This design was run with modified .lib files in place of the original ASAP7 PDK's. Gate delays, capacitances and power were changed (see the excerpt below), so these are not the results of the original ASAP7. The PDK's .lef, .gds and wire RC files are unchanged.

<file path="config.mk">
export PLATFORM = asap7
export DESIGN_NAME = arb_mux
export DESIGN_NICKNAME = d
export VERILOG_FILES = /design/src/rtl/riscv_pkg.sv /design/src/rtl/rr_arbiter.sv /design/src/rtl/arb_mux.sv
export SDC_FILE = /design/constraint.sdc
export NUM_CORES = 1
export LEC_CHECK = 0
export BUFFER_PORTS_ARGS = -buffer_cell BUFx4_ASAP7_75t_R
export CAP_MARGIN = 0
export CELL_PAD_IN_SITES_DETAIL_PLACEMENT = 0
export CELL_PAD_IN_SITES_GLOBAL_PLACEMENT = 1
export CORE_ASPECT_RATIO = 1.4
export CORE_MARGIN = 1
export CORE_UTILIZATION = 40
export CORNER = TC
export CTS_CLUSTER_SIZE = 16
export DETAILED_ROUTE_END_ITERATION = 8
export GPL_TIMING_DRIVEN = 0
export PLACE_DENSITY_LB_ADDON = 0.3
export SLEW_MARGIN = 20
export SYNTH_ARGS = -nofsm -noshare
export SYNTH_HDL_FRONTEND = slang
export SYNTH_SLANG_ARGS = --single-unit
export TC_NLDM_LIB_FILES = /design/modified/asap7sc7p5t_AO_RVT_TT_nldm_211120.lib /design/modified/asap7sc7p5t_INVBUF_RVT_TT_nldm_220122.lib /design/modified/asap7sc7p5t_OA_RVT_TT_nldm_211120.lib /design/modified/asap7sc7p5t_SIMPLE_RVT_TT_nldm_211120.lib /design/modified/asap7sc7p5t_SEQ_RVT_TT_nldm_220123.lib
</file>
<file path="constraint.sdc">
# times in ps, capacitances in fF
create_clock -name clk -period 320 [get_ports clk]
set_input_delay 48 -clock clk [delete_from_list [all_inputs] [get_ports clk]]
set_output_delay 48 -clock clk [all_outputs]
set_load 10 [all_outputs]
</file>
<file path="src/rtl/riscv_pkg.sv">
// Shared constants and helpers for the RISC-V fabric blocks.
// Only generic sizing lives here; channel-specific types stay with their modules.
package riscv_pkg;

    localparam int XLEN = 32;

    // Index width for n channels; a single channel still gets one bit.
    function automatic int srcw(input int n);
        return (n > 1) ? $clog2(n) : 1;
    endfunction

endpackage

</file>
<file path="src/rtl/rr_arbiter.sv">
// Combinational round-robin grant: the first requester found starting at ptr wins.
// It is kept free of any handshake logic so other multi-master blocks can reuse it.
module rr_arbiter
    import riscv_pkg::*;
#(
    parameter int N  = 4,
    parameter int IW = srcw(N)
) (
    input  logic [N-1:0]  req,
    input  logic [IW-1:0] ptr,
    output logic [N-1:0]  grant,
    output logic [IW-1:0] idx
);

    logic found;

    // The first pass covers channels ptr..N-1 and the second covers 0..ptr-1, which gives the circular search order.
    always_comb begin
        grant = '0;
        idx   = '0;
        found = 1'b0;
        for (int i = 0; i < N; i++) begin
            if (!found && req[i] && (i >= int'(ptr))) begin
                found    = 1'b1;
                grant[i] = 1'b1;
                idx      = IW'(i);
            end
        end
        for (int i = 0; i < N; i++) begin
            if (!found && req[i] && (i < int'(ptr))) begin
                found    = 1'b1;
                grant[i] = 1'b1;
                idx      = IW'(i);
            end
        end
    end

endmodule

</file>
<file path="src/rtl/arb_mux.sv">
// N-to-1 round-robin arbitrating mux with a single full-throughput output register.
// The only state is the output beat and the round-robin pointer.
module arb_mux
    import riscv_pkg::*;
#(
    parameter  int WIDTH = XLEN,
    parameter  int N     = 4,
    localparam int SRCW  = srcw(N)
) (
    input  logic             clk,
    input  logic             reset,
    input  logic [N-1:0]     in_valid,
    input  logic [WIDTH-1:0] in_data [N],
    output logic [N-1:0]     in_ready,
    output logic             out_valid,
    output logic [WIDTH-1:0] out_data,
    output logic [SRCW-1:0]  out_src,
    input  logic             out_ready
);

    logic [SRCW-1:0] ptr;
    logic [N-1:0]    grant;
    logic [SRCW-1:0] grant_idx;
    logic            can_accept;
    logic            in_fire;
    logic [SRCW-1:0] ptr_next;

    rr_arbiter #(
        .N  (N),
        .IW (SRCW)
    ) u_arb (
        .req   (in_valid),
        .ptr   (ptr),
        .grant (grant),
        .idx   (grant_idx)
    );

    // Reset masks in_ready so that nothing is accepted in a cycle that is about to be discarded.
    always_comb begin
        can_accept = !out_valid || out_ready;
        in_ready   = (!reset && can_accept) ? grant : '0;
        in_fire    = |in_ready;
        ptr_next   = (int'(grant_idx) == N - 1) ? '0 : grant_idx + 1'b1;
    end

    // If the beat is not refilled, draining it only drops out_valid, and data and source keep their values.
    always_ff @(posedge clk) begin
        if (reset) begin
            out_valid <= 1'b0;
            out_data  <= '0;
            out_src   <= '0;
            ptr       <= '0;
        end else if (in_fire) begin
            out_valid <= 1'b1;
            out_data  <= in_data[grant_idx];
            out_src   <= grant_idx;
            ptr       <= ptr_next;
        end else if (out_ready) begin
            out_valid <= 1'b0;
        end
    end

endmodule

</file>
<file path="asap7_excerpts/config.mk">
# Excerpt of asap7/config.mk
# A value set with ?= is a default, which the design's own settings replace.
export DONT_USE_CELLS          = *x1p*_ASAP7* *xp*_ASAP7*
export DONT_USE_CELLS          += SDF* ICG*
export IO_PLACER_H             ?= M4
export IO_PLACER_V             ?= M5
export MIN_ROUTING_LAYER       ?= M2
export MIN_CLK_ROUTING_LAYER   ?= M4
export MAX_ROUTING_LAYER       ?= M7
</file>
<file path="asap7_excerpts/tech.lef">
# Excerpt of asap7/lef/asap7_tech_1x_201209.lef
LAYER M2
  TYPE ROUTING ;
  DIRECTION HORIZONTAL ;
  WIDTH 0.018 ;
  PITCH 0.045 0.036 ;
END M2
LAYER M3
  TYPE ROUTING ;
  DIRECTION VERTICAL ;
  PITCH 0.036 ;
  WIDTH 0.018 ;
END M3
LAYER M4
  TYPE ROUTING ;
  DIRECTION HORIZONTAL ;
  PITCH 0.048 ;
  WIDTH 0.024 ;
END M4
LAYER M5
  TYPE ROUTING ;
  DIRECTION VERTICAL ;
  PITCH 0.048 ;
  WIDTH 0.024 ;
END M5
LAYER M6
  TYPE ROUTING ;
  DIRECTION HORIZONTAL ;
  PITCH 0.064 ;
  WIDTH 0.032 ;
END M6
LAYER M7
  TYPE ROUTING ;
  DIRECTION VERTICAL ;
  PITCH 0.064 ;
  WIDTH 0.032 ;
  TYPE ROUTING ;
  DIRECTION VERTICAL ;
END M7
# Excerpt of asap7/lef/asap7sc7p5t_28_R_1x_220121a.lef
SITE asap7sc7p5t
  CLASS CORE ;
  SIZE 0.054 BY 0.270 ;
END asap7sc7p5t
</file>
<file path="asap7_excerpts/setRC.tcl">
# Excerpt of asap7/setRC.tcl
# Resistance in kohm and capacitance in fF, per um of wire. Final timing uses extracted values instead.
set_layer_rc -layer M2 -resistance 4.62311E-02 -capacitance 1.84542E-01
set_layer_rc -layer M3 -resistance 3.63251E-02 -capacitance 1.53955E-01
set_layer_rc -layer M4 -resistance 2.03083E-02 -capacitance 1.89434E-01
set_layer_rc -layer M5 -resistance 1.93005E-02 -capacitance 1.71593E-01
set_layer_rc -layer M6 -resistance 1.18619E-02 -capacitance 1.76146E-01
set_layer_rc -layer M7 -resistance 1.25311E-02 -capacitance 1.47030E-01
set_wire_rc -signal -resistance 3.23151E-02 -capacitance 1.73323E-01
set_wire_rc -clock -resistance 5.13971E-02 -capacitance 1.44549E-01
</file>
<file path="asap7_excerpts/modified/cells.lib">
/* modified .lib (not the original values) */
/* Excerpt of the modified library that the flow read. It holds, for a selection of cell families,
   the type with the most instances after synthesis (run 1). Some cells of the worst setup path
   after synthesis (run 1) are included. Some of that path's arcs have their delay table, with only
   the index points near the path's slews and loads. Further tables are examples, with their first
   few index points only. All files have the units and conditions of the first. Everything else is
   left out. */
/* /design/modified/asap7sc7p5t_AO_RVT_TT_nldm_211120.lib (modified) */
library (asap7sc7p5t_AO_RVT_TT_nldm_211120) {
  delay_model : table_lookup;
  capacitive_load_unit (1,ff);
  leakage_power_unit : "1pW";
  time_unit : "1ps";
  voltage_unit : "1V";
  nom_voltage : 0.7;
  lu_table_template (delay_template_7x7_x1) {
    variable_1 : input_net_transition;
    variable_2 : total_output_net_capacitance;
  }
  power_lut_template (power_template_7x7_x1) {
    variable_1 : input_transition_time;
    variable_2 : total_output_net_capacitance;
  }
  cell (AO211x2_ASAP7_75t_R) {
    area : 0.23328;
    leakage_power () {
      value : 67.5954;
    }
    pin (Y) {
      direction : output;
      function : "(A1 * A2) + (B) + (C)";
      timing () {
        related_pin : "A1";
        timing_sense : positive_unate;
        timing_type : combinational;
        cell_rise (delay_template_7x7_x1) {
          index_1 ("5, 10");
          index_2 ("1.44, 2.88");
          values ( \
            "14.1104, 16.1405", \
            "14.8264, 16.8685" \
          );
        }
      }
      internal_power () {
        related_pin : "C";
        when : "(!A1 * !A2 * !B)";
        rise_power (power_template_7x7_x1) {
          index_1 ("5, 10");
          index_2 ("1.44, 2.88, 5.76");
          values ( \
            "0.216269, 0.227736, 0.240133", \
            "0.205691, 0.216838, 0.229084" \
          );
        }
      }
    }
    pin (A1) {
      direction : input;
      capacitance : 1.01321;
    }
    pin (A2) {
      direction : input;
      capacitance : 0.954677;
    }
    pin (B) {
      direction : input;
      capacitance : 0.91855;
    }
    pin (C) {
      direction : input;
      capacitance : 0.963053;
    }
  }
}
/* /design/modified/asap7sc7p5t_INVBUF_RVT_TT_nldm_220122.lib (modified) */
library (asap7sc7p5t_INVBUF_RVT_TT_nldm_211120) {
  lu_table_template (delay_template_7x7_x1) {
    variable_1 : input_net_transition;
    variable_2 : total_output_net_capacitance;
  }
  cell (BUFx2_ASAP7_75t_R) {
    area : 0.0729;
    leakage_power () {
      value : 105.048;
    }
    pin (Y) {
      direction : output;
      function : "A";
      timing () {
        related_pin : "A";
        timing_sense : positive_unate;
        timing_type : combinational;
        cell_rise (delay_template_7x7_x1) {
          index_1 ("5, 10, 20");
          index_2 ("1.44, 2.88");
          values ( \
            "9.08372, 10.8622", \
            "10.0372, 11.7783", \
            "11.7701, 13.523" \
          );
        }
      }
    }
    pin (A) {
      direction : input;
      capacitance : 0.769362;
    }
  }
  cell (INVx1_ASAP7_75t_R) {
    area : 0.04374;
    leakage_power () {
      value : 24.5562;
    }
    pin (Y) {
      direction : output;
      function : "!A";
      timing () {
        related_pin : "A";
        timing_sense : negative_unate;
        timing_type : combinational;
        cell_rise (delay_template_7x7_x1) {
          index_1 ("5, 10");
          index_2 ("0.72, 1.44, 2.88");
          values ( \
            "3.3845, 4.82221, 7.63199", \
            "4.26269, 5.69179, 8.48332" \
          );
        }
      }
    }
    pin (A) {
      direction : input;
      capacitance : 0.917493;
    }
  }
}
/* /design/modified/asap7sc7p5t_OA_RVT_TT_nldm_211120.lib (modified) */
library (asap7sc7p5t_OA_RVT_TT_nldm_211120) {
  lu_table_template (delay_template_7x7_x1) {
    variable_1 : input_net_transition;
    variable_2 : total_output_net_capacitance;
  }
  power_lut_template (power_template_7x7_x1) {
    variable_1 : input_transition_time;
    variable_2 : total_output_net_capacitance;
  }
  cell (OA211x2_ASAP7_75t_R) {
    area : 0.11664;
    leakage_power () {
      value : 93.4831;
    }
    pin (Y) {
      direction : output;
      function : "(A1 * B * C) + (A2 * B * C)";
      timing () {
        related_pin : "A1";
        timing_sense : positive_unate;
        timing_type : combinational;
        cell_rise (delay_template_7x7_x1) {
          index_1 ("5, 10");
          index_2 ("1.44, 2.88");
          values ( \
            "15.1085, 17.513", \
            "15.9178, 18.3252" \
          );
        }
      }
      internal_power () {
        related_pin : "C";
        when : "(!A1 * A2 * B)";
        rise_power (power_template_7x7_x1) {
          index_1 ("5, 10");
          index_2 ("1.44, 2.88");
          values ( \
            "0.191574, 0.197866", \
            "0.189567, 0.196001" \
          );
        }
      }
    }
    pin (A1) {
      direction : input;
      capacitance : 0.629639;
    }
    pin (A2) {
      direction : input;
      capacitance : 0.666811;
    }
    pin (B) {
      direction : input;
      capacitance : 0.508017;
    }
    pin (C) {
      direction : input;
      capacitance : 0.521746;
    }
  }
}
/* /design/modified/asap7sc7p5t_SIMPLE_RVT_TT_nldm_211120.lib (modified) */
library (asap7sc7p5t_SIMPLE_RVT_TT_nldm_211120) {
  lu_table_template (delay_template_7x7_x1) {
    variable_1 : input_net_transition;
    variable_2 : total_output_net_capacitance;
  }
  cell (AND2x2_ASAP7_75t_R) {
    area : 0.08748;
    leakage_power () {
      value : 119.829;
    }
    pin (Y) {
      direction : output;
      function : "(A * B)";
      timing () {
        related_pin : "B";
        timing_sense : positive_unate;
        timing_type : combinational;
        cell_rise (delay_template_7x7_x1) {
          index_1 ("5, 10, 20, 40");
          index_2 ("2.88, 5.76, 11.52");
          values ( \
            "18.3998, 23.4341, 32.8224", \
            "19.7179, 24.7343, 34.1472", \
            "22.1351, 27.1664, 36.5679", \
            "26.2815, 31.3707, 40.7386" \
          );
        }
      }
    }
    pin (A) {
      direction : input;
      capacitance : 0.521992;
    }
    pin (B) {
      direction : input;
      capacitance : 0.568428;
    }
  }
  cell (AND4x1_ASAP7_75t_R) {
    area : 0.10206;
    pin (Y) {
      direction : output;
      function : "(A * B * C * D)";
      timing () {
        related_pin : "B";
        timing_sense : positive_unate;
        timing_type : combinational;
        cell_rise (delay_template_7x7_x1) {
          index_1 ("20, 40");
          index_2 ("5.76, 11.52, 23.04");
          values ( \
            "43.7134, 62.2299, 98.6656", \
            "47.2401, 65.772, 102.226" \
          );
        }
      }
    }
    pin (A) {
      direction : input;
      capacitance : 0.64219;
    }
    pin (B) {
      direction : input;
      capacitance : 0.596723;
    }
    pin (C) {
      direction : input;
      capacitance : 0.593248;
    }
    pin (D) {
      direction : input;
      capacitance : 0.613201;
    }
  }
  cell (NAND2x1_ASAP7_75t_R) {
    area : 0.08748;
    leakage_power () {
      value : 40.1436;
    }
    pin (Y) {
      direction : output;
      function : "(!A) + (!B)";
      timing () {
        related_pin : "A";
        timing_sense : negative_unate;
        timing_type : combinational;
        cell_rise (delay_template_7x7_x1) {
          index_1 ("5, 10, 20");
          index_2 ("0.72, 1.44");
          values ( \
            "4.98101, 6.40382", \
            "5.8044, 7.27392", \
            "7.56034, 9.00216" \
          );
        }
      }
    }
    pin (A) {
      direction : input;
      capacitance : 0.960478;
    }
    pin (B) {
      direction : input;
      capacitance : 0.960621;
    }
  }
  cell (NOR2x1_ASAP7_75t_R) {
    area : 0.08748;
    leakage_power () {
      value : 54.1614;
    }
    pin (Y) {
      direction : output;
      function : "(!A * !B)";
      timing () {
        related_pin : "A";
        timing_sense : negative_unate;
        timing_type : combinational;
        cell_rise (delay_template_7x7_x1) {
          index_1 ("5, 10, 20");
          index_2 ("0.72, 1.44, 2.88");
          values ( \
            "8.16661, 10.6354, 15.4988", \
            "9.48967, 11.9779, 16.8667", \
            "11.5903, 14.3591, 19.2741" \
          );
        }
      }
    }
    pin (A) {
      direction : input;
      capacitance : 1.33181;
    }
    pin (B) {
      direction : input;
      capacitance : 1.35285;
    }
  }
  cell (OR2x2_ASAP7_75t_R) {
    area : 0.08748;
    leakage_power () {
      value : 117.145;
    }
    pin (Y) {
      direction : output;
      function : "(A) + (B)";
      timing () {
        related_pin : "B";
        timing_sense : positive_unate;
        timing_type : combinational;
        cell_rise (delay_template_7x7_x1) {
          index_1 ("5, 10");
          index_2 ("1.44, 2.88");
          values ( \
            "14.3064, 17.024", \
            "15.6656, 18.4309" \
          );
        }
      }
    }
    pin (A) {
      direction : input;
      capacitance : 0.50165;
    }
    pin (B) {
      direction : input;
      capacitance : 0.515556;
    }
  }
}
/* /design/modified/asap7sc7p5t_SEQ_RVT_TT_nldm_220123.lib (modified) */
library (asap7sc7p5t_SEQ_RVT_TT_nldm_220123) {
  lu_table_template (delay_template_7x7) {
    variable_1 : input_net_transition;
    variable_2 : total_output_net_capacitance;
  }
  power_lut_template (passive_power_template_7x1) {
    variable_1 : input_transition_time;
  }
  cell (DFFHQNx1_ASAP7_75t_R) {
    area : 0.2916;
    leakage_power () {
      value : 176.897;
    }
    pin (QN) {
      direction : output;
      function : "IQN";
      timing () {
        related_pin : "CLK";
        timing_sense : non_unate;
        timing_type : rising_edge;
        cell_rise (delay_template_7x7) {
          index_1 ("5, 10, 20");
          index_2 ("0.72, 1.44, 2.88");
          values ( \
            "35.1642, 38.8189, 44.7712", \
            "36.4585, 40.1173, 46.0709", \
            "38.9022, 42.562, 48.5149" \
          );
        }
      }
    }
    pin (CLK) {
      direction : input;
      capacitance : 0.526957;
      internal_power () {
        when : "(!D * !QN)";
        fall_power (passive_power_template_7x1) {
          index_1 ("5, 10, 20");
          values ( \
            "0.648436, 0.644558, 0.637892" \
          );
        }
      }
    }
    pin (D) {
      direction : input;
      capacitance : 0.620292;
    }
    ff (IQN,IQNN) {
      clocked_on : "CLK";
      next_state : "!D";
    }
  }
}
</file>
# results with the modified .lib
== Word level (Yosys, flattened, before mapping) ==
Index checks and enable logic that the tools add are counted.

* Reductions and logical operators: 24
* Magnitude comparators: 7
* Mux-type cells: 25
* Equal/unequal tests: 1
* Bitwise operators: 1
* $add $sub $neg: 1

{| class="wikitable"
|+ Operators with widths
! cell !! count
|-
| 32-bit binary-select mux with 2-bit select || 1
|-
| 32-bit 2-to-1 mux || 2
|-
| 1-bit 2-to-1 mux || 15
|-
| 1-bit logical AND || 13
|-
| 2-bit 2-to-1 mux || 6
|-
| 1-bit logical NOT || 8
|-
| 1-bit by 2-bit greater-or-equal comparator with 1-bit output, first input constant || 2
|-
| 1-bit by 2-bit < comparator with 1-bit output, first input constant || 2
|-
| 4-bit 2-to-1 mux || 1
|-
| 4-bit OR reduction || 1
|-
| 3-bit greater-or-equal comparator, second input constant || 1
|-
| 2-bit inverter with 3-bit output || 1
|-
| 2-bit by 1-bit adder with 2-bit output, second input constant || 1
|-
| 2-bit by 1-bit == test with 1-bit output, second input constant || 1
|-
| 2-bit greater-or-equal comparator, first input constant || 1
|-
| 2-bit < comparator, first input constant || 1
|-
| 2-bit nonzero test || 1
|-
| 1-bit logical OR || 1
|}

* Input bits: 135
* Output and inout bits: 39
* Bits in registers: 37
* Word-level logic and storage cells: 63

== Longest topological paths before layout ==
Gate-level depths: netlist (run 1).

* Depth in word-level cells: 30
* Depth in mapped cells: 7
* Gate-level depth less buffers: 5

== By module ==
Synthesis (run 1) repeated with hierarchy kept, for this count alone.

* Cell total of the unflattened synthesis: 353
* Area, all modules: 55.171 um2

{| class="wikitable"
|+ By module, submodules not included
! module !! cells an instance !! times used !! area each (um2)
|-
| arb_mux || 325 || 1 || 52.065
|-
| rr_arbiter || 28 || 1 || 3.106
|}

== Least setup slack after synthesis (run 1) ==
No wires, ideal clock.

* Path type: input to output
* Start point: input port out_ready
* End point: output port in_ready[3]
* Data arrival time: 146.7 ps
* Stages on the path: 3
* Setup slack: 125.3 ps
* Cells stage by stage: OR2x2 > AND2x2 > AND4x1

* Longest elaborated chain between the ends: 3

{| class="wikitable"
|+ RTL lines
! what !! RTL line !! text
|-
| start: declaration || arb_mux.sv:18 || <nowiki>input logic out_ready</nowiki>
|-
| 1-bit logical OR || arb_mux.sv:40 || <nowiki>can_accept = !out_valid || out_ready;</nowiki>
|-
| 1-bit logical AND || arb_mux.sv:41 || <nowiki>in_ready = (!reset && can_accept) ? grant : '0;</nowiki>
|-
| 4-bit 2-to-1 mux || arb_mux.sv:41 ||
|-
| end: declaration || arb_mux.sv:14 || <nowiki>output logic [N-1:0] in_ready,</nowiki>
|}

No other way between the ends.

== Final worst setup path (run 1) ==
* Start point: register out_valid
* End point: output port in_ready[3]

* Longest elaborated chain between the ends: 4

{| class="wikitable"
|+ RTL lines
! what !! RTL line !! text
|-
| start: declaration || arb_mux.sv:15 || <nowiki>output logic out_valid,</nowiki>
|-
| start signal: assignment || arb_mux.sv:49 || <nowiki>out_valid <= 1'b0;</nowiki>
|-
| start signal: assignment || arb_mux.sv:54 || <nowiki>out_valid <= 1'b1;</nowiki>
|-
| start signal: assignment || arb_mux.sv:59 || <nowiki>out_valid <= 1'b0;</nowiki>
|-
| 1-bit logical NOT || arb_mux.sv:40 ||
|-
| 1-bit logical OR || arb_mux.sv:40 ||
|-
| 1-bit logical AND || arb_mux.sv:41 ||
|-
| 4-bit 2-to-1 mux || arb_mux.sv:41 ||
|}

No other way between the ends.

== Cells and area after synthesis (run 1), for the excerpt's cell types ==
{| class="wikitable"
|+ Instances and area
! cell type !! count !! area of all instances (um2)
|-
| OA211x2 || 66 || 7.698
|-
| AO211x2 || 64 || 14.930
|-
| INVx1 || 40 || 1.750
|-
| DFFHQNx1 || 37 || 10.789
|-
| BUFx2 || 35 || 2.552
|-
| NAND2x1 || 5 || 0.437
|-
| AND2x2 || 3 || 0.262
|-
| NOR2x1 || 3 || 0.262
|-
| OR2x2 || 2 || 0.175
|-
| AND4x1 || 1 || 0.102
|-
| types not in the excerpt (15) || 67 || 8.106
|-
| all cells || 323 || 47.064
|}

== Slew, load and delay along the worst setup path after synthesis (run 1) ==
No wires, ideal clock.

* Path type: input to output
* Arrival at the input port: 48.0 ps

{| class="wikitable"
|+ Arcs
! cell type !! pins !! edges !! input slew (ps) !! fanout !! output load (fF) !! arc delay (ps)
|-
| OR2x2 || B -> Y || rise -> rise || 0.0 || 2 || 1.80 || 13.6
|-
| AND2x2 || B -> Y || rise -> rise || 10.1 || 8 || 5.88 || 25.0
|-
| AND4x1 || B -> Y || rise -> rise || 24.5 || 2 || 10.63 || 60.2
|}

* Data arrival time: 146.7 ps
* Required time: 272.0 ps
* Setup slack: 125.3 ps

# results with the modified .lib
==> metrics.yaml, run 1 <==
timing:
  tightestPinTransition_ps: 39.6
  fin_skew_ps: 1.77
  setup_slack_ps: 99.9
  fin_crit_sh: 0.688
  maxSlewHeadroom: 0.876
  rsz0062_at_grt: "no"
  slew_violations: 0
  finalSetupViolCount: 0
  fin_tns_setup_ps: 0
  fmax_mhz: 4540
  finalCriticalPeriod_ps: 220
  hold_viol_final: 0
setup_path:
  critical_path_class: "reg2out"
  critPathLaunch: "out_valid"
  worstSetupStartpointType: "register"
  crit_path_end_kind: "primary output"
  r2r-start: "ptr[1]"
  cp_max_fo: 8
  worst_ep_required_time_ps: 272
  cp.arrival_ps: 172
clock_tree:
  cts_max_level: 2
  cts-hold-fix-buffers: 0
  cts.sinks: 37
  clk-insertion-delay-late_ps: 30
  clockBufferDepth: 2
  cts.repair.resized: 0
  clk_pin_slew_ps: 13
  cts_setup_buffers: 0
  cts_tree: "built"
  numCtsBuffers: 5
  cts_root_buf: "BUFx4"
synthesis:
  syn-mean-instance-area_sq_um: 0.146
  synth_cell_type_count: 25
  yosysTopAreaCellShare: 0.317
  synth_ff_type: "DFFHQNx1"
  seq_area_frac_synth: 0.229
  syn_nets: 458
  synth_cells: 323
  synth.most_common_cell: "OA211x2"
  synth-seq-cells: 37
  yosysTopAreaCell: "AO211x2"
  netlist_top_cells_count: "OA211x2, AO211x2, INVx1"
  syn_area_sq_um: 47.1
  synthTopCellsByArea: "AO211x2, DFFHQNx1, OA211x2"
  synthArstFlopShare: 0
  synth_warnings: 1
drt:
  detail-route-antenna-nets: 0
  drt-wirelength-per-cell_microns: 2.28
  first_pass_iters: 4
  vias: 4123
  viasPerCell: 6.89
  wl_microns: 1360
  drc: 0
  drtIter0Drc: 104
place:
  dp_slack_ps: 120
  hpwl_microns: 1100
  routabilityCongestion: 0.566
  port_buffers: 173
  dp_cells: 590
final_layout:
  area_delta_synth_final_pct: 44.9
  layout-drive-gt1-share: 0.778
  fillers: 651
  seqCellArea_sq_um: 10.8
  nets: 638
  multi_input_area_sq_um: 31.2
  layoutNonFillerInstCount: 598
  diodes: 0
power:
  p_per_area_nw_per_um2: 11200
  power_uw: 766
  p_leak_uw: 0.0365
  vdd_drop_max_mv: 2.92
floorplan:
  ios: 174
  die_w_microns: 11.2
  die-area_sq_um: 166
  die_h_microns: 14.8
  core-area_sq_um: 116
  row_count: 47
  initial_core_util: 0.406
global_routing:
  grt_overflow: 0
  grt_first_pass_wirelength_microns: 2060
  grt_use_total: 0.0990
  grt_pass1_vias: 4296
  grt_max_degree: 11
run:
  drv_cap: 0
min_path:
  hold_class: "in2reg"
  hold_start: "reset"
status:
  status: "complete, no violations"
[cell usage in the layout, fill, tap and decap left out]
cell type,count
BUFx6f,3
NAND2x2,1
DFFHQNx1,37
NOR2x1,3
AND3x1,2
AND2x4,1
BUFx4,178
AO32x2,30
AOI211x1,3
AO21x1,10
OR3x1,1
INVx1,40
AND4x1,1
NAND2x1,5
AO211x2,64
AND2x2,3
AO221x1,1
BUFx2,38
AOI21x1,2
OR2x2,2
OAI21x1,3
OA21x2,2
OA211x2,66
AO32x1,2
AO22x1,2
BUFx3,4
[routing by layer]
metal | routed length [microns] | vias to the layer above | track usage
M4 | 128 | 116 | 0.0355
M6 | 0 | 0 | 0
M1 | - | 1637 | -
M7 | 0 | - | 0
M3 | 693 | 261 | 0.211
M5 | 124 | 2 | 0.0563
M2 | 414 | 2107 | 0.177
[cell families after synthesis]
family	synth area share
buffers and inverters	0.108
and+or+nand+nor	0.0381
DFF	0.229
AOI/OAI and AO/OA	0.625
[final cells by class]
| class | instances | area share |
|---|---|---|
| plain buffers | 42 | 0.0490 |
| clock buffers | 8 | 0.0107 |
| inverters | 40 | 0.0257 |
| multi-input cells | 204 | 0.457 |
| flip-flops and latches | 37 | 0.158 |
| well taps | 94 | 0.0402 |
| repair buffers | 173 | 0.259 |
[per-stage QoR]
stage                      util  hold WS (ps)  area (sq um)
final                     0.589          24.8          68.2
after global placement    0.583          40.1          67.5
after floorplan               -          38.8          47.1
after detailed placement  0.583          40.4          67.5
after global routing      0.589          23.6          68.2
after CTS                 0.589          23.9          68.2
[power by group]
part	total (uW)	switching, uW	leakage, uW	internal, uW
registers	208	9.77	0.00650	199
clock network	94.3	51.1	0.000617	43.3
logic	463	231	0.0294	233
[critical path, stage by stage, from the launching register on]
cell      delay [ps]
DFFHQNx1          42
OR2x2             20
AND2x2            27
AND4x1            31
BUFx4             19
[path summary, 6_finish.rpt]
| check | endpoint | slack [ps] | cells after the start |
|---|---|---|---|
| worst min register to register | out_src[1] | 41 | 1 |
| worst max-delay path | in_ready[3] | 100 | 4 |
| worst min-delay path | out_valid | 25 | 2 |
| worst max register to register | out_data[17] | 149 | 7 |
[state kept, by name, indices dropped and copies added (netlist names)]
register   flops
out_src        2
out_valid      1
out_data      32
ptr            2
Power figures use the tool's default switching activity.
==> run 2, diff against run 1 <==
--- a/config.mk
+++ b/config.mk
@@ -5,13 +5,14 @@
 export SDC_FILE = /design/constraint.sdc
 export NUM_CORES = 1
 export LEC_CHECK = 0
+export ABC_AREA = 1
 export BUFFER_PORTS_ARGS = -buffer_cell BUFx4_ASAP7_75t_R
 export CAP_MARGIN = 0
 export CELL_PAD_IN_SITES_DETAIL_PLACEMENT = 0
 export CELL_PAD_IN_SITES_GLOBAL_PLACEMENT = 1
 export CORE_ASPECT_RATIO = 1.4
 export CORE_MARGIN = 1
-export CORE_UTILIZATION = 40
+export CORE_UTILIZATION = 39
 export CORNER = TC
 export CTS_CLUSTER_SIZE = 16
 export DETAILED_ROUTE_END_ITERATION = 8
==> constraint.sdc (replaced) <==
# times in ps, capacitances in fF
create_clock -name clk -period 215 [get_ports clk]
set_input_delay 32.25 -clock clk [delete_from_list [all_inputs] [get_ports clk]]
set_output_delay 32.25 -clock clk [all_outputs]
set_load 10 [all_outputs]
# results with the modified .lib
==> run 2 against run 1 <==
Effect of this change: global-route usage shrank 1.0 points; first-iteration DRC count shrank 59%; die area grew 28%; utilization shrank 4.8 points; largest cell class unchanged.
==> metrics.yaml, run 2 <==
synthesis:
  synthArstFlopShare: 0  # unchanged
  synthTopCellsByArea: "NAND3x1, NAND2x1, DFFHQNx1"  # was AO211x2, DFFHQNx1, OA211x2
  syn_nets: 622  # was 458
  syn-mean-instance-area_sq_um: 0.126  # was 0.146 sq um
  synth_cell_type_count: 19  # was 25
  synth_cells: 487  # was 323
  syn_area_sq_um: 61.4  # was 47.1 sq um
  synth-seq-cells: 37  # unchanged
  synth_warnings: 1  # unchanged
  synth_ff_type: "DFFHQNx1"  # unchanged
  yosysTopAreaCell: "NAND3x1"  # was AO211x2
  seq_area_frac_synth: 0.176  # was 0.229
  netlist_top_cells_count: "NAND3x1, NAND2x1, INVx1"  # was OA211x2, AO211x2, INVx1
  yosysTopAreaCellShare: 0.423  # was 0.317
  synth.most_common_cell: "NAND3x1"  # was OA211x2
final_layout:
  layout-drive-gt1-share: 0.356  # was 0.778
  largest-register: "out_data"  # unchanged
  top_regs: "out_data x32, out_src x2, ptr x2"  # unchanged
  area_delta_synth_final_pct: 35.4  # was 44.9%
  utilization: 0.541  # was 0.589
  diodes: 0  # unchanged
  largest_register_ffs: 32  # unchanged
  final_cell_mix: "BUFx4, NAND3x1, NAND2x1"  # was BUFx4, OA211x2, AO211x2
  nets: 803  # was 638
  final_common_cell: "BUFx4"  # unchanged
power:
  pwr-share-seq: 0.242  # was 0.272
  p_int_uw: 760  # was 475 uW
  switching_share: 0.478  # was 0.381
  p_leak_uw: 0.0402  # was 0.0365 uW
  combinationalPowerShare: 0.661  # was 0.605
  p_per_area_nw_per_um2: 17500  # was 11200 nW/um^2
  power_uw: 1460  # was 766 uW
  vdd_drop_max_mv: 7.45  # was 2.92 mV
  p_sw_uw: 696  # was 292 uW
  clockPowerShare: 0.096  # was 0.123
clock_tree:
  cts_max_level: 2  # unchanged
  clk_pin_slew_ps: 16  # was 13 ps
  clk-insertion-delay-late_ps: 31  # was 30 ps
  numCtsBuffers: 5  # unchanged
  clockBufferDepth: 2  # unchanged
  cts.sinks: 37  # unchanged
  cts_tree: "built"  # unchanged
  cts_root_buf: "BUFx4"  # unchanged
global_routing:
  grt_use_total: 0.0885  # was 0.0990
  grt_max_degree: 17  # was 11
  grt_first_pass_wirelength_microns: 2400  # was 2060 microns
  grt_overflow: 0  # unchanged
  grt_pass1_vias: 5128  # was 4296
setup_path:
  worstSetupStartpointType: "register"  # unchanged
  cp.arrival_ps: 173  # was 172 ps
  cp_max_fo: 5  # was 8
  worst_ep_required_time_ps: 183  # was 272 ps
  critical_path_class: "reg2out"  # unchanged
  crit_path_end_kind: "primary output"  # unchanged
floorplan:
  initial_core_util: 0.400  # was 0.406
  die_w_microns: 12.6  # was 11.2 microns
  die-area_sq_um: 212  # was 166 sq um
  die_h_microns: 16.8  # was 14.8 microns
  row_count: 54  # was 47
  ios: 174  # unchanged
  core-area_sq_um: 154  # was 116 sq um
drt:
  vias: 4667  # was 4123
  drtIter0Drc: 43  # was 104
  wl_microns: 1520  # was 1360 microns
  viasPerCell: 6.01  # was 6.89
  drt-wirelength-per-cell_microns: 1.96  # was 2.28 microns
  first_pass_iters: 2  # was 4
  detail-route-antenna-nets: 0  # unchanged
  drc: 0  # unchanged
timing:
  whs_ps: 6.22  # was 24.8 ps
  tightestPinTransition_ps: 51.2  # was 39.6 ps
  slew_violations: 0  # unchanged
  finalSetupViolCount: 0  # unchanged
  hold_viol_final: 0  # unchanged
  rsz0062_at_grt: "no"  # unchanged
  maxSlewHeadroom: 0.840  # was 0.876
  finalCriticalPeriod_ps: 205
  fmax_mhz: 4870
  fin_skew_ps: 2.39  # was 1.77 ps
  fin_crit_sh: 0.954
run:
  drv_cap: 0  # unchanged
place:
  routabilityCongestion: 0.544  # was 0.566
  port_buffers: 173  # unchanged
  hpwl_microns: 1300  # was 1100 microns
status:
  status: "complete, no violations"  # unchanged
min_path:
  hold_class: "in2reg"  # unchanged
## run 2: cell count changes in the layout (fill, tap and decap cells not counted), sizes merged, moves of 4 or more
cell and change:
BUF -4, AOI21 +36, AO32 -32, NAND3 +164, NAND2 +138, AO21 -8, INV +13, AO211 -64
OA211 -66
## run 2: final timing paths
kind	start	end	slack, ps	cells after the start
setup / recovery	ptr[1]	in_ready[1]	10	7
hold / removal	reset	ptr[0]	6	2
setup reg to reg	ptr[0]	out_data[2]	20	8
hold reg to reg	out_src[1]	out_src[1]	42	3
## run 2: final cells by class
cell class,count,area (sq um)
Buffer,39,3.18
Clock buffer,5,0.510
Clock inverter,3,0.204
Fill cell,874,70.4
Inverter,50,2.26
Multi-Input combinational cell,360,45.2
Sequential cell,37,10.8
Tap cell,108,3.15
Timing Repair Buffer,175,17.8
## run 2: worst max-delay path, cell delays in order (launching register included)
cell      delay, ps
DFFHQNx2         57
OAI21x1          18
NAND3x2           8
INVx2             7
NAND3x2           6
OAI21x1          10
AND2x2           17
BUFx4            17
## run 2: logic make-up (layout without fill, tap and decap cells)
family	count (synthesis)	in the layout	share of synthesized area
buffers and inverters	90	272	0.0898
flip-flops	37	37	0.176
AND/OR/NAND/NOR	314	314	0.649
AO/OA/AOI/OAI	46	46	0.0860
## run 2: per-stage QoR
| step | instances | setup WS (ps) | instance area, sq um | setup TNS (ps) |
|---|---|---|---|---|
| final | 777 | 9.84 | 83.1 | 0 |
| after global routing | 777 | 2.02 | 83.1 | 0 |
| after CTS | 777 | 8.73 | 83.1 | 0 |
| after detailed placement | 768 | -2.46 | 82.2 | -2.46 |
| after global placement | 768 | -1.48 | 82.2 | -1.48 |
| after floorplan | 487 | 15.1 | 61.4 | 0 |
## run 2: repair_timing
item | CTS | global route
hold endpoints to repair | 0 | 0
endpoints found under the setup margin | 1 | 0
gates resized for setup | 3 | 0
hold buffers | 0 | 0
setup buffers | 2 | 0
## run 2: power groups by stage
stage | Sequential, uW | Combinational (uW) | Clock [uW]
global placement | 360 | 961 | 0
finish | 353 | 963 | 141
global route | 356 | 1000 | 150
CTS | 354 | 972 | 143
floorplan | 357 | 742 | 0
detailed placement | 361 | 966 | 0
## run 2: per-layer routing
layer / global-route usage / part of all wire / wire length, microns / vias up
M2: 0.161 / 0.33 / 499 / 2351
M5: 0.0540 / 0.10 / 159 / 0
M3: 0.186 / 0.49 / 742 / 240
M7: 0 / 0 / 0 / -
M4: 0.0314 / 0.078 / 118 / 132
M6: 0 / 0 / 0 / 0
M1: - / - / - / 1944
==> run 3, diff against run 2 <==
--- a/config.mk
+++ b/config.mk
@@ -17,7 +17,7 @@
 export CTS_CLUSTER_SIZE = 16
 export DETAILED_ROUTE_END_ITERATION = 8
 export GPL_TIMING_DRIVEN = 0
-export PLACE_DENSITY_LB_ADDON = 0.3
+export PLACE_DENSITY = 0.9
 export SLEW_MARGIN = 20
 export SYNTH_ARGS = -nofsm -noshare
 export SYNTH_HDL_FRONTEND = slang
# results with the modified .lib
==> run 3 against run 2 <==
Effect of this change: final area is 0.12% higher; wire length is 1.7% lower; utilization is 0.066 points higher; critical path depth stayed put; hold slack better by 1.1 ps; fmax hardly changed; non-clock buffer count stayed put; die area stayed put; clock skew is 0.12 ps higher; first-iteration DRC count is 70% higher; critical path type unchanged; critical endpoint unchanged; largest cell class unchanged.
==> metrics.yaml, run 3 (synthesis gave the netlist of run 2 again) <==
status:
  status: "complete, no violations"  # unchanged
power:
  vdd_drop_max_mv: 7.34  # was 7.45 mV
  pwr-share-seq: 0.241  # was 0.242
  switching_share: 0.471  # was 0.478
  p_leak_uw: 0.0403  # was 0.0402 uW
  p_int_uw: 777  # was 760 uW
  clockPowerShare: 0.103  # was 0.096
  combinationalPowerShare: 0.656  # was 0.661
  p_sw_uw: 692  # was 696 uW
  p_per_area_nw_per_um2: 17700  # was 17500 nW/um^2
  power_uw: 1470  # was 1460 uW
setup_path:
  crit_path_end_kind: "primary output"  # unchanged
  critPathSlowestCell: "DFFHQNx2"  # unchanged
  r2r-end: "out_data[28]"  # was out_data[2]
  r2r_cells: 8  # unchanged
  cp.arrival_ps: 173  # about the same
  worst_ep_required_time_ps: 183  # about the same
  worstSetupStartpointType: "register"  # unchanged
  max_stage_delay_ps: 56  # was 57 ps
  cp_max_fo: 5  # unchanged
  r2r-start: "ptr[0]"  # unchanged
  path_cells: "OAI21x1, NAND3x2, INVx2, NAND3x2, OAI21x1, AND2x2, BUFx4"  # unchanged
  reg2reg_slack_ps: 21  # was 20 ps
  critical_path_class: "reg2out"  # unchanged
timing:
  fmax_mhz: 4870  # about the same
  slew_violations: 0  # unchanged
  whs_ps: 7.31  # was 6.22 ps
  maxSlewHeadroom: 0.840  # about the same
  finalCriticalPeriod_ps: 205  # about the same
  tightestPinTransition_ps: 51.3  # was 51.2 ps
  hold_viol_final: 0  # unchanged
  rsz0062_at_grt: "no"  # unchanged
  fin_crit_sh: 0.954  # about the same
  fin_skew_ps: 2.51  # was 2.39 ps
  finalSetupViolCount: 0  # unchanged
  setup_slack_ps: 9.85  # was 9.84 ps
place:
  routabilityCongestion: 0.574  # was 0.544
  port_buffers: 173  # unchanged
  dp_cells: 768  # unchanged
  dp_slack_ps: -0.767  # was -2.46 ps
  hpwl_microns: 1310  # was 1300 microns
global_routing:
  grt_max_degree: 17  # unchanged
  grt_use_total: 0.0870  # was 0.0885
  grt_first_pass_wirelength_microns: 2360  # was 2400 microns
  grt_overflow: 0  # unchanged
  grt_pass1_vias: 5036  # was 5128
run:
  drv_cap: 0  # unchanged
drt:
  viasPerCell: 5.96  # was 6.01
  drc: 0  # unchanged
  drtIter0Drc: 73  # was 43
  drt-wirelength-per-cell_microns: 1.92  # was 1.96 microns
  route.m4.wl_microns: 134  # was 118 microns
  routed-wl-m3_microns: 746  # was 742 microns
  m2_length_microns: 481  # was 499 microns
  detail-route-antenna-nets: 0  # unchanged
  vias: 4629  # was 4667
  first_pass_iters: 6  # was 2
  top_layer_used: "M5"  # unchanged
  wl_microns: 1490  # was 1520 microns
floorplan:
  core-area_sq_um: 154  # unchanged
  die-area_sq_um: 212  # unchanged
  die_h_microns: 16.8  # unchanged
  die_w_microns: 12.6  # unchanged
  ios: 174  # unchanged
  row_count: 54  # unchanged
  initial_core_util: 0.400  # unchanged
min_path:
  hold_end: "ptr[0]"  # unchanged
  hold_start: "reset"  # unchanged
  hold_depth: 2  # unchanged
  hold_class: "in2reg"  # unchanged
final_layout:
  multi_input_area_sq_um: 45.2  # unchanged
  largest_register_ffs: 32  # unchanged
  top_regs: "out_data x32, out_src x2, ptr x2"  # unchanged
  final_cell_mix: "BUFx4, NAND3x1, NAND2x1"  # unchanged
  largest-register: "out_data"  # unchanged
  diodes: 0  # unchanged
  final_common_cell: "BUFx4"  # unchanged
  area_delta_synth_final_pct: 35.5  # was 35.4%
  layout-drive-gt1-share: 0.356  # unchanged
  seqCellArea_sq_um: 10.8  # unchanged
  nets: 803  # unchanged
  layoutNonFillerInstCount: 777  # unchanged
  fillers: 854  # was 874
clock_tree:
  clk-insertion-delay-late_ps: 31  # about the same
  cts_max_level: 2  # unchanged
  cts_tree: "built"  # unchanged
  cts_root_buf: "BUFx4"  # unchanged
  numCtsBuffers: 5  # unchanged
  clk_pin_slew_ps: 15  # was 16 ps
  cts-hold-fix-buffers: 0  # unchanged
  cts.sinks: 37  # unchanged
  clockBufferDepth: 2  # unchanged
==> run 3: changes by cell type in the layout (fill, tap and decap cells not counted), sizes merged <==
cell	delta
INV	-2
BUF	+2
==> run 3: layout make-up <==
cell class / count / area share
plain buffers: 39 / 0.0382
clock buffers: 7 / 0.00894
clock inverters: 1 / 0.000876
inverters: 50 / 0.0272
multi-input cells: 360 / 0.543
flip-flops and latches: 37 / 0.130
well taps: 108 / 0.0378
repair buffers: 175 / 0.214
==> run 3: worst max-delay path, delay by kind of cell, from the launching register on <==
kind / cells / cell delay, ps
simple gates: 3 / 31
compound gates: 2 / 28
buf+inv: 2 / 24
flops: 1 / 56
==> run 3: worst max-delay path by stage <==
stage	from	endpoint	slack [ps]	cells after the start
3_5_place_dp	ptr[1]	in_ready[2]	-0.8	9
3_3_place_gp	ptr[1]	in_ready[2]	-0.2	9
5_1_grt	ptr[0]	in_ready[1]	2	7
2_1_floorplan	ptr[1]	in_ready[2]	15	8
6_report	ptr[1]	in_ready[1]	10	7
4_1_cts	ptr[0]	in_ready[1]	9	7
==> run 3: stage by stage <==
step | setup TNS (ps) | area [sq um] | util
after detailed placement | -0.767 | 82.2 | 0.535
after CTS | 0 | 83.2 | 0.542
after floorplan | 0 | 61.4 | -
final | 0 | 83.2 | 0.542
after global placement | -0.177 | 82.2 | 0.535
after global routing | 0 | 83.2 | 0.542
==> run 3: layer usage <==
metal / GRT usage / vias up
M1: - / 1944
M2: 0.157 / 2333
M3: 0.184 / 245
M4: 0.0358 / 107
M5: 0.0484 / 0
M6: 0 / 0
M7: 0 / -
==> run 3: what timing repair did <==
action,CTS,global route
setup buffers,2,0
setup endpoints to repair,1,0
resized for setup,3,0
hold endpoints to repair,0,0
==> run 3: power groups by stage <==
stage	clock network, uW	registers [uW]	logic (uW)
after floorplan	0	357	742
after global placement	0	360	959
after detailed placement	0	362	965
after CTS	153	355	971
after global routing	161	356	1000
final	151	354	964
